## src/rtl/rgb2bayer_mosaic.sv

```systemverilog
`default_nettype none
// +--------------------------------------------------------------------------+
// | Module      : rgb2bayer_mosaic                                           |
// | Description : Re-mosaics a 24-bit RGB Avalon-ST video stream into an     |
// |               8-bit Bayer raw stream. One registered output stage with   |
// |               backpressure, configured via a small Avalon-MM slave.      |
// |               Optional statistics registers: RGB2BAYER_STATS_EN.         |
// | Revision    : 1.0 - initial release                                      |
// +--------------------------------------------------------------------------+
module rgb2bayer_mosaic #(
  parameter int WID = 1920,
  parameter int HEI = 1080,
  parameter int PAT = 0
) (
  input  logic        clk,
  input  logic        rst,
  input  logic [23:0] sink_data,
  input  logic        sink_sop,
  input  logic        sink_eop,
  input  logic        sink_valid,
  output logic        sink_ready,
  output logic [7:0]  source_data,
  output logic        source_sop,
  output logic        source_eop,
  output logic        source_valid,
  input  logic        source_ready,
  input  logic [2:0]  slave_addr,
  input  logic        slave_write,
  input  logic [31:0] slave_writedata,
  input  logic        slave_read,
  output logic [31:0] slave_readdata
);

  typedef enum logic [1:0] {
    S_IDLE    = 2'd0,
    S_VIDEO   = 2'd1,
    S_DISCARD = 2'd2
  } state_t;

  state_t      r_state;
  state_t      w_state_nxt;

  // Configuration registers and their per-frame shadows
  logic        r_go;
  logic [15:0] r_width;
  logic [15:0] r_height;
  logic [1:0]  r_pattern;
  logic [15:0] r_wsh;
  logic [1:0]  r_psh;

  // Pixel position within the current frame
  logic [15:0] r_x;
  logic [15:0] r_y;

  // Output stage
  logic [7:0]  r_src_data;
  logic        r_src_sop;
  logic        r_src_eop;
  logic        r_src_valid;

  logic        w_go_eff;
  logic        w_ready;
  logic        w_accept;
  logic        w_load;
  logic [7:0]  w_ld_data;
  logic        w_ld_sop;
  logic        w_ld_eop;
  logic        w_start;
  logic        w_vid_beat;
  logic        w_ex;
  logic        w_ey;
  logic [7:0]  w_pix;
  logic [15:0] w_wlast;
  logic        w_unused;

  // Upper write-data bits are never stored by any register
  assign w_unused = ^slave_writedata[31:16] ^ slave_read;

  // A zero width behaves as a width of one pixel
  assign w_wlast = (r_wsh == 16'd0) ? 16'd0 : (r_wsh - 16'd1);

  // Handshake, next-state decode and output-beat selection
  always_comb begin
    w_state_nxt = r_state;
    w_load      = 1'b0;
    w_ld_data   = 8'h00;
    w_ld_sop    = 1'b0;
    w_ld_eop    = 1'b0;
    w_start     = 1'b0;
    w_vid_beat  = 1'b0;
    // go only gates the start of a packet; a packet in flight always completes
    w_go_eff    = (r_state == S_IDLE) ? r_go : 1'b1;
    w_ready     = w_go_eff & (~r_src_valid | source_ready);
    w_accept    = sink_valid & w_ready;
    w_ex        = r_x[0] ^ r_psh[0];
    w_ey        = r_y[0] ^ r_psh[1];
    case ({w_ey, w_ex})
      2'b00:   w_pix = sink_data[23:16];
      2'b11:   w_pix = sink_data[7:0];
      default: w_pix = sink_data[15:8];
    endcase
    if (w_accept) begin
      if (sink_sop) begin
        // Any sop restarts packet parsing, aborting whatever was in flight
        if (sink_data[3:0] == 4'd0) begin
          w_load      = 1'b1;
          w_ld_data   = 8'h00;
          w_ld_sop    = 1'b1;
          w_ld_eop    = sink_eop;
          w_start     = 1'b1;
          w_state_nxt = sink_eop ? S_IDLE : S_VIDEO;
        end else begin
          w_state_nxt = sink_eop ? S_IDLE : S_DISCARD;
        end
      end else begin
        case (r_state)
          S_VIDEO: begin
            w_load     = 1'b1;
            w_ld_data  = w_pix;
            w_ld_eop   = sink_eop;
            w_vid_beat = 1'b1;
            if (sink_eop) w_state_nxt = S_IDLE;
          end
          S_DISCARD: begin
            if (sink_eop) w_state_nxt = S_IDLE;
          end
          default: begin
            w_state_nxt = S_IDLE;
          end
        endcase
      end
    end
  end

  assign sink_ready = w_ready;

  // State register
  always_ff @(posedge clk or posedge rst) begin
    if (rst) r_state <= S_IDLE;
    else     r_state <= w_state_nxt;
  end

  // Latch width/pattern at every accepted sop so mid-frame writes wait a frame
  always_ff @(posedge clk or posedge rst) begin
    if (rst) begin
      r_wsh <= 16'(WID);
      r_psh <= 2'(PAT);
    end else if (w_accept && sink_sop) begin
      r_wsh <= r_width;
      r_psh <= r_pattern;
    end
  end

  // Pixel counters: x wraps at the line end, y counts lines and saturates
  always_ff @(posedge clk or posedge rst) begin
    if (rst) begin
      r_x <= 16'd0;
      r_y <= 16'd0;
    end else if (w_start) begin
      r_x <= 16'd0;
      r_y <= 16'd0;
    end else if (w_vid_beat) begin
      if (r_x == w_wlast) begin
        r_x <= 16'd0;
        if (r_y != 16'hFFFF) r_y <= r_y + 16'd1;
      end else begin
        r_x <= r_x + 16'd1;
      end
    end
  end

  // Output register: load on a producing beat, hold under backpressure
  always_ff @(posedge clk or posedge rst) begin
    if (rst) begin
      r_src_valid <= 1'b0;
      r_src_data  <= 8'h00;
      r_src_sop   <= 1'b0;
      r_src_eop   <= 1'b0;
    end else if (w_load) begin
      r_src_valid <= 1'b1;
      r_src_data  <= w_ld_data;
      r_src_sop   <= w_ld_sop;
      r_src_eop   <= w_ld_eop;
    end else if (source_ready) begin
      r_src_valid <= 1'b0;
    end
  end

  assign source_valid = r_src_valid;
  assign source_data  = r_src_data;
  assign source_sop   = r_src_sop;
  assign source_eop   = r_src_eop;

  // Control register writes
  always_ff @(posedge clk or posedge rst) begin
    if (rst) begin
      r_go      <= 1'b0;
      r_width   <= 16'(WID);
      r_height  <= 16'(HEI);
      r_pattern <= 2'(PAT);
    end else if (slave_write) begin
      case (slave_addr)
        3'd0:    r_go      <= slave_writedata[0];
        3'd2:    r_width   <= slave_writedata[15:0];
        3'd3:    r_height  <= slave_writedata[15:0];
        3'd4:    r_pattern <= slave_writedata[1:0];
        default: ;
      endcase
    end
  end

`ifdef RGB2BAYER_STATS_EN
  logic [31:0] r_frame_count;
  logic        r_size_err;
  logic        w_video_eop;
  logic        w_size_bad;

  assign w_video_eop = w_vid_beat & sink_eop;
  assign w_size_bad  = (r_x != w_wlast) | (r_y != (r_height - 16'd1));

  // Frame counter and sticky frame-size error; a new error wins over a clear
  always_ff @(posedge clk or posedge rst) begin
    if (rst) begin
      r_frame_count <= 32'd0;
      r_size_err    <= 1'b0;
    end else begin
      if (w_video_eop) r_frame_count <= r_frame_count + 32'd1;
      if (slave_write && (slave_addr == 3'd6) && slave_writedata[0]) r_size_err <= 1'b0;
      if (w_video_eop && w_size_bad) r_size_err <= 1'b1;
    end
  end
`endif

  // Register read mux, combinational from the address
  always_comb begin
    slave_readdata = 32'd0;
    case (slave_addr)
      3'd0:    slave_readdata = {31'd0, r_go};
      3'd1:    slave_readdata = {31'd0, (r_state != S_IDLE)};
      3'd2:    slave_readdata = {16'd0, r_width};
      3'd3:    slave_readdata = {16'd0, r_height};
      3'd4:    slave_readdata = {30'd0, r_pattern};
`ifdef RGB2BAYER_STATS_EN
      3'd5:    slave_readdata = r_frame_count;
      3'd6:    slave_readdata = {31'd0, r_size_err};
`endif
      default: slave_readdata = 32'd0;
    endcase
  end

endmodule
`default_nettype wire

```

## config.mk

```make
export PLATFORM = ihp-sg13g2
export DESIGN_NAME = rgb2bayer_mosaic
export DESIGN_NICKNAME = d
export VERILOG_FILES = /design/src/rtl/rgb2bayer_mosaic.sv
export SDC_FILE = /design/constraint.sdc
export NUM_CORES = 1
export LEC_CHECK = 0
export BUFFER_PORTS_ARGS = -buffer_cell sg13g2_buf_2
export CORE_MARGIN = 22
export CORE_UTILIZATION = 35
export CTS_BUF_LIST = sg13g2_buf_4 sg13g2_buf_8 sg13g2_buf_16
export CTS_CLUSTER_DIAMETER = 150
export CTS_CLUSTER_SIZE = 5
export DETAILED_ROUTE_END_ITERATION = 12
export SLEW_MARGIN = 20
export SYNTH_ARGS = -nofsm -noshare
export SYNTH_HDL_FRONTEND = slang
export SYNTH_SLANG_ARGS = --single-unit
```

## constraint.sdc

```tcl
create_clock -name clk -period 4.75 [get_ports clk]
set_input_delay 0 -clock clk [delete_from_list [all_inputs] [get_ports clk]]
set_output_delay 0 -clock clk [all_outputs]
set_load 0.02 [all_outputs]
```

# Word-level counts from Yosys, hierarchy flattened
# Index checks and enable logic that the tools add are counted.
dict set report word_totals {
  reg_bits 98
  inputBits 67
  output_inout_bits 44
  wordCells 84
}
dict set report classes {
  n_addsub 3
  eq_ne 10
  muxes 34
  n_bitwise 6
  reduce_logical 18
}
# cell n
set ops {}
lappend ops {{two-way mux 16 bit} 8}
lappend ops {{case mux 16 bit (5 select lines)} 1}
lappend ops {{adder 16 x 1 -> 16 bit (second input constant)} 2}
lappend ops {{two-way mux 8 bit} 3}
lappend ops {{== test 16 bit} 1}
lappend ops {{zero test 16 bit} 1}
lappend ops {{two-way mux 1 bit} 16}
lappend ops {{!= test 16 bit (second input constant)} 1}
lappend ops {{case mux 8 bit (2 select lines)} 1}
lappend ops {{subtractor 16 x 1 -> 16 bit (second input constant)} 1}
lappend ops {{two-way mux 2 bit} 5}
lappend ops {{AND reduction 2 bit} 5}
lappend ops {{nonzero test 2 bit} 5}
lappend ops {{== test 3 x 2 -> 1 bit (second input constant)} 2}
lappend ops {{== test 2 bit (second input constant)} 2}
lappend ops {{zero test 2 bit} 2}
lappend ops {{zero test 4 bit} 1}
lappend ops {{== test 3 x 1 -> 1 bit (second input constant)} 1}
lappend ops {{== test 3 bit (second input constant)} 1}
lappend ops {{zero test 3 bit} 1}
lappend ops {{!= test 3 x 1 -> 1 bit (second input constant)} 1}
lappend ops {{AND reduction 3 bit} 1}
lappend ops {{bitwise AND 1 bit} 2}
lappend ops {{== test 2 x 1 -> 1 bit (second input constant)} 1}
lappend ops {{other kinds (5)} 6}

# Depth between registers and ports, before layout
dict set report depth {
  depth_word 7
  depth_mapped 14
}

# Worst setup path before layout
# No wires, ideal clock.
dict set report synth_timing {
  path_kind {register to register}
  from {reg r_wsh[1]}
  to {reg r_x[15]}
  setup_ns 0.128
  t_arrival_ns 1.808
  slack_ns 2.814
  stages_incl_launch_ff 14
  synth_period_minus_slack_ns 1.936
  cell_sequence {dfrbpq_1 > buf_2 > or4_1 > buf_2 > nor4_1 > xnor2_1 > a221oi_1 > and4_1 > and3_1 > buf_8 > and3_1 > buf_8 > buf_16 > nor3_2}
}
dict set report synth_via {
  elab_chain_len 6
  elab_cells_between_ends 7
  classes_between {1 x add/sub; 1 x eq/ne; 4 x mux; 1 x reduce/logical}
}
# element line
set synth_lines {}
lappend synth_lines {{from (decl)} 48} ;# logic [15:0] r_wsh;
lappend synth_lines {{from (signal assigned)} 146} ;# r_wsh <= 16'(WID);
lappend synth_lines {{from (signal assigned)} 149} ;# r_wsh <= r_width;
lappend synth_lines {{subtractor 16 x 1 -> 16 bit or zero test 16 bit (tied branches)} 80} ;# assign w_wlast = (r_wsh == 16'd0) ? 16'd0 : (r_wsh - 16'd1);
lappend synth_lines {{two-way mux 16 bit (*)} 80}
lappend synth_lines {{== test 16 bit (*)} 163} ;# if (r_x == w_wlast) begin
lappend synth_lines {{two-way mux 16 bit (*)} 163}
lappend synth_lines {{two-way mux 16 bit (*)} 162} ;# end else if (w_vid_beat) begin
lappend synth_lines {{two-way mux 16 bit (*)} 159} ;# end else if (w_start) begin
lappend synth_lines {{to (signal assigned)} 167} ;# r_x <= r_x + 16'd1;
lappend synth_lines {{to (decl)} 52} ;# logic [15:0] r_x;
# Every way passes the cells marked *; elsewhere a longest branch is shown, timed or not. The select of a mux whose other input is x is not followed.
# A chain may end at the register's enable or synchronous reset.

# Final worst setup path
dict set report layout_timing {
  from {reg r_wsh[6]}
  to {reg r_x[8]}
}
# The elaborated chain is that of the path after synthesis.

==> summary.md <==
| Metric | Value |
|---|---|
| Antenna cells | `0` |
| Reg2reg end | `r_x[8]` |
| Gpl congestion | `about 0.53` |
| Via-to-Cell Ratio | `6.23` |
| Worst-Skew Late Latency | `300 ps` |
| Die area | `48400 um^2` |
| Iter 0 DRT Violations | `194` |
| Leakage | `between 1000 and 1500 nW` |
| Top cells by area, synth | `dfrbpq_1, mux2_1, buf_1` |
| Synthesized cell area | `10800 um^2` |
| Final Util | `41.7%` |
| Starting density of the core | `35.5%` |
| CP endpoint | `r_x[8]` |
| CTS H-Tree Depth | `4` |
| GRT overflow | `0` |
| CTS max path bufs | `2` |
| Yosys reg bits | `98` |
| Final Cycle Share | `58.0%` |
| R2R Path Start | `r_wsh[6]` |
| NumNets Final | `857` |
| Syn. warnings | `1` |
| CP Max Fanout | `8` |
| WS Path Type | `flop to flop` |
| Die height | `220 um` |
| Post-synth cell types | `36` |
| Post-detail-place hpwl | `15700 um` |
| VDD IR max | `4.77 mV` |
| Hold slack | `14.5 ps` |
| CP startpoint kind | `flop` |
| Main flop type after synthesis | `dfrbpq_1` |
| First-pass GRT wire length | `approximately 33000 um` |
| Clk_skew | `13.2 ps` |
| Clock Pin Slew Worst Setup and Hold Paths | `30 ps` |
| Share of post-route cells with drive strength above 1 | `13.7%` |
| Metal2 wire length | `roughly 11000 um` |
| Failing checks | `max-fanout violations` |
| Drt drc | `0` |
| Initial antenna violation count | `0` |
| Min-delay worst type | `primary input to async pin` |
| CP Launch Point | `r_wsh[6]` |
| CTS tree | `done` |
| Largest net degree at the start of global routing | `17` |
| Synth Instances | `672` |
| Synth top area share | `44.3%` |
| Area growth from synthesis to layout | `17.3%` |
| Overall Global Routing Usage | `5.71%` |
| CTS root buf | `buf_8` |
| Slew @ Worst Pin | `542 ps` |
| Ports | `111` |
| Pwr Density | `between 200 and 300 nW/um^2` |
| Final Setup Violations | `0` |
| CP Cell Sequence | `nand2b_1 -> nor3_1 -> xnor2_1 -> a21oi_1 -> nand4_1 -> a221oi_1 -> and3_1 -> buf_1 -> nor3_2` |
| Metal3 wire length | `8630 um` |
| Req. time, crit path | `between 4000 and 5000 ps` |
| Metal4 WL | `between 300 and 400 um` |
| Clk sinks | `between 90 and 100` |
| Post-placement cell area | `11300 um^2` |
| # Max-Cap Violations | `0` |
| Pins over their slew limit | `0` |
| Crit-path slowest cell | `a221oi_1` |
| Post-synthesis area per instance | `about 16 um^2` |
| Well tap count | `0` |
| Tmin final | `2750 ps` |
| Sequential fraction of the synthesis area | `44.3%` |
| Area of the multi-input gates | `between 5000 and 6000 um^2` |
| IO buf count | `77` |
| Core area | `about 31000 um^2` |
| Worst reg2reg setup slack | `2000 ps` |
| CP arrival | `roughly 2900 ps` |
| Element type at the critical path end | `flop` |
| Critical path's largest stage delay | `440 ps` |
| FILL cells | `between 1500 and 2000` |
| Avg WL per Cell | `25.4 um` |
| Site Rows | `46` |
| FF+latch area | `4800 um^2` |
| Vias in the first global route | `around 5200` |
| Detailed Route WL | `slightly above 20000 um` |
| Vias | `4999` |
| Finished layout cell area | `12700 um^2` |
| RSZ-0062 raised after global routing | `no` |
| Sum Neg Setup Slack | `0 ps` |
| Detail Route Antenna Nets | `0` |
| CTS buffer count | `17` |
| R2R depth | `9` |
| Pins over their fanout limit | `1` |
| Slew headroom | `~78%` |
| Yosys top cell by area | `dfrbpq_1` |
| Final hold vios | `0` |
| Fmax | `between 300 and 400 MHz` |
| Detailed Routing Iterations Pass 1 | `4` |
| Run status | `finished with violations` |
| Die X | `220 um` |
[worst min-delay path by stage]
stage                              from           end  slack, ps  cells after the start
floorplan           slave_writedata[10]  r_height[10]         70                      1
global placement     slave_writedata[5]   r_height[5]        140                      2
detailed placement   slave_writedata[3]   r_height[3]        150                      2
CTS                                 rst   r_height[0]          2                      2
global route                        rst   r_height[0]          8                      2
finish                              rst   r_height[0]         10                      2
[stage by stage]
step	std cells	worst slack [ps]	total power [mW]
after floorplan	687	2810	2.15
after global placement	734	2070	2.31
after detailed placement	734	2040	2.32
after CTS	802	2030	3.20
after global routing	802	1720	3.34
final	802	2000	3.18
[power by group]
group | switching (mW) | internal (mW) | total [mW]
Clock | 0.247 | 0.513 | 0.761
Combinational | 0.429 | 0.432 | 0.861
Sequential | 0.144 | 1.42 | 1.56
Total | 0.820 | 2.36 | 3.18
[kinds of logic (layout without fill, tap and decap cells)]
family	after synthesis	count (layout)	synth area share [%]
AND/OR/NAND/NOR	263	263	22.9
AO/OA/AOI/OAI	121	121	11.7
buffers and inverters	104	219	7.84
flip-flops	98	98	44.3
multiplexers	57	57	9.53
XOR/XNOR	28	28	3.75
other	1	16	0.0669
[final cells by class]
class | count | share of cell area (%)
timing repair buffer | 162 | 13.0
multi-input combinational | 469 | 40.8
sequential | 98 | 37.7
inverter | 26 | 1.11
clock inverter | 14 | 0.599
clock buffer | 17 | 5.89
tie | 16 | 0.913
[worst max-delay path, delay by kind of cell (launching register included)]
family                    cells  cell delay, ps
AOI/OAI and AO/OA             2             580
xor gates and xnor gates      1             120
buffers and inverters         1             250
DFF                           1             260
and+or+nand+nor               5            1390
[routing by layer]
metal   global-route usage [%]  part of all wire, %  vias up
Metal5                       0                    0        -
Metal4                       0                  1.9        0
Metal3                    8.82                   42       51
Metal2                    14.7                   56     2287
Metal1                       -                    -     2661
[cells in the final DEF (no fill, tap or decap), types with 18 or more instances in the layout]
cell type and count:
nor3_1 25, buf_2 77, a221oi_1 20, nand2b_1 18, a21oi_1 42, nand3_1 29, nand4_1 24, dlygate4sd3_1 37
nor2_1 60, mux2_1 57, o21ai_1 39, nand2_1 29, buf_1 48, dfrbpq_1 98, inv_1 40
[what timing repair did]
item / CTS / global route
hold endpoints to repair: 47 / 0
hold buffers: 37 / 0
gates resized for setup: 0 / 0
setup buffers: 0 / 0
[cells in the mapped netlist (5+ instances only)]
| cell type | n |
|---|---|
| buf_1 | 63 |
| nor4_1 | 8 |
| nor3_2 | 11 |
| and2_1 | 16 |
| nand4_1 | 24 |
| inv_1 | 26 |
| dfrbpq_1 | 98 |
| nand2b_1 | 18 |
| nor2_1 | 60 |
| nand3_1 | 29 |
| or2_1 | 6 |
| or4_1 | 5 |
| nand2_1 | 29 |
| buf_2 | 6 |
| a21oi_1 | 42 |
| nor2b_1 | 13 |
| mux2_1 | 57 |
| xnor2_1 | 13 |
| a22oi_1 | 7 |
| o21ai_1 | 39 |
| nor3_1 | 25 |
| a221oi_1 | 20 |
| a21o_1 | 12 |
| xor2_1 | 15 |
[state kept, by name (all words and copies together) (netlist names)]
register / flops
r_pattern: 2
r_state: 2
source_sop: 1
r_width: 16
r_go: 1
r_height: 16
source_eop: 1
r_wsh: 16
r_psh: 2
r_y: 16
r_x: 16
source_valid: 1
source_data: 8
(Power assumes the default switching activity.)
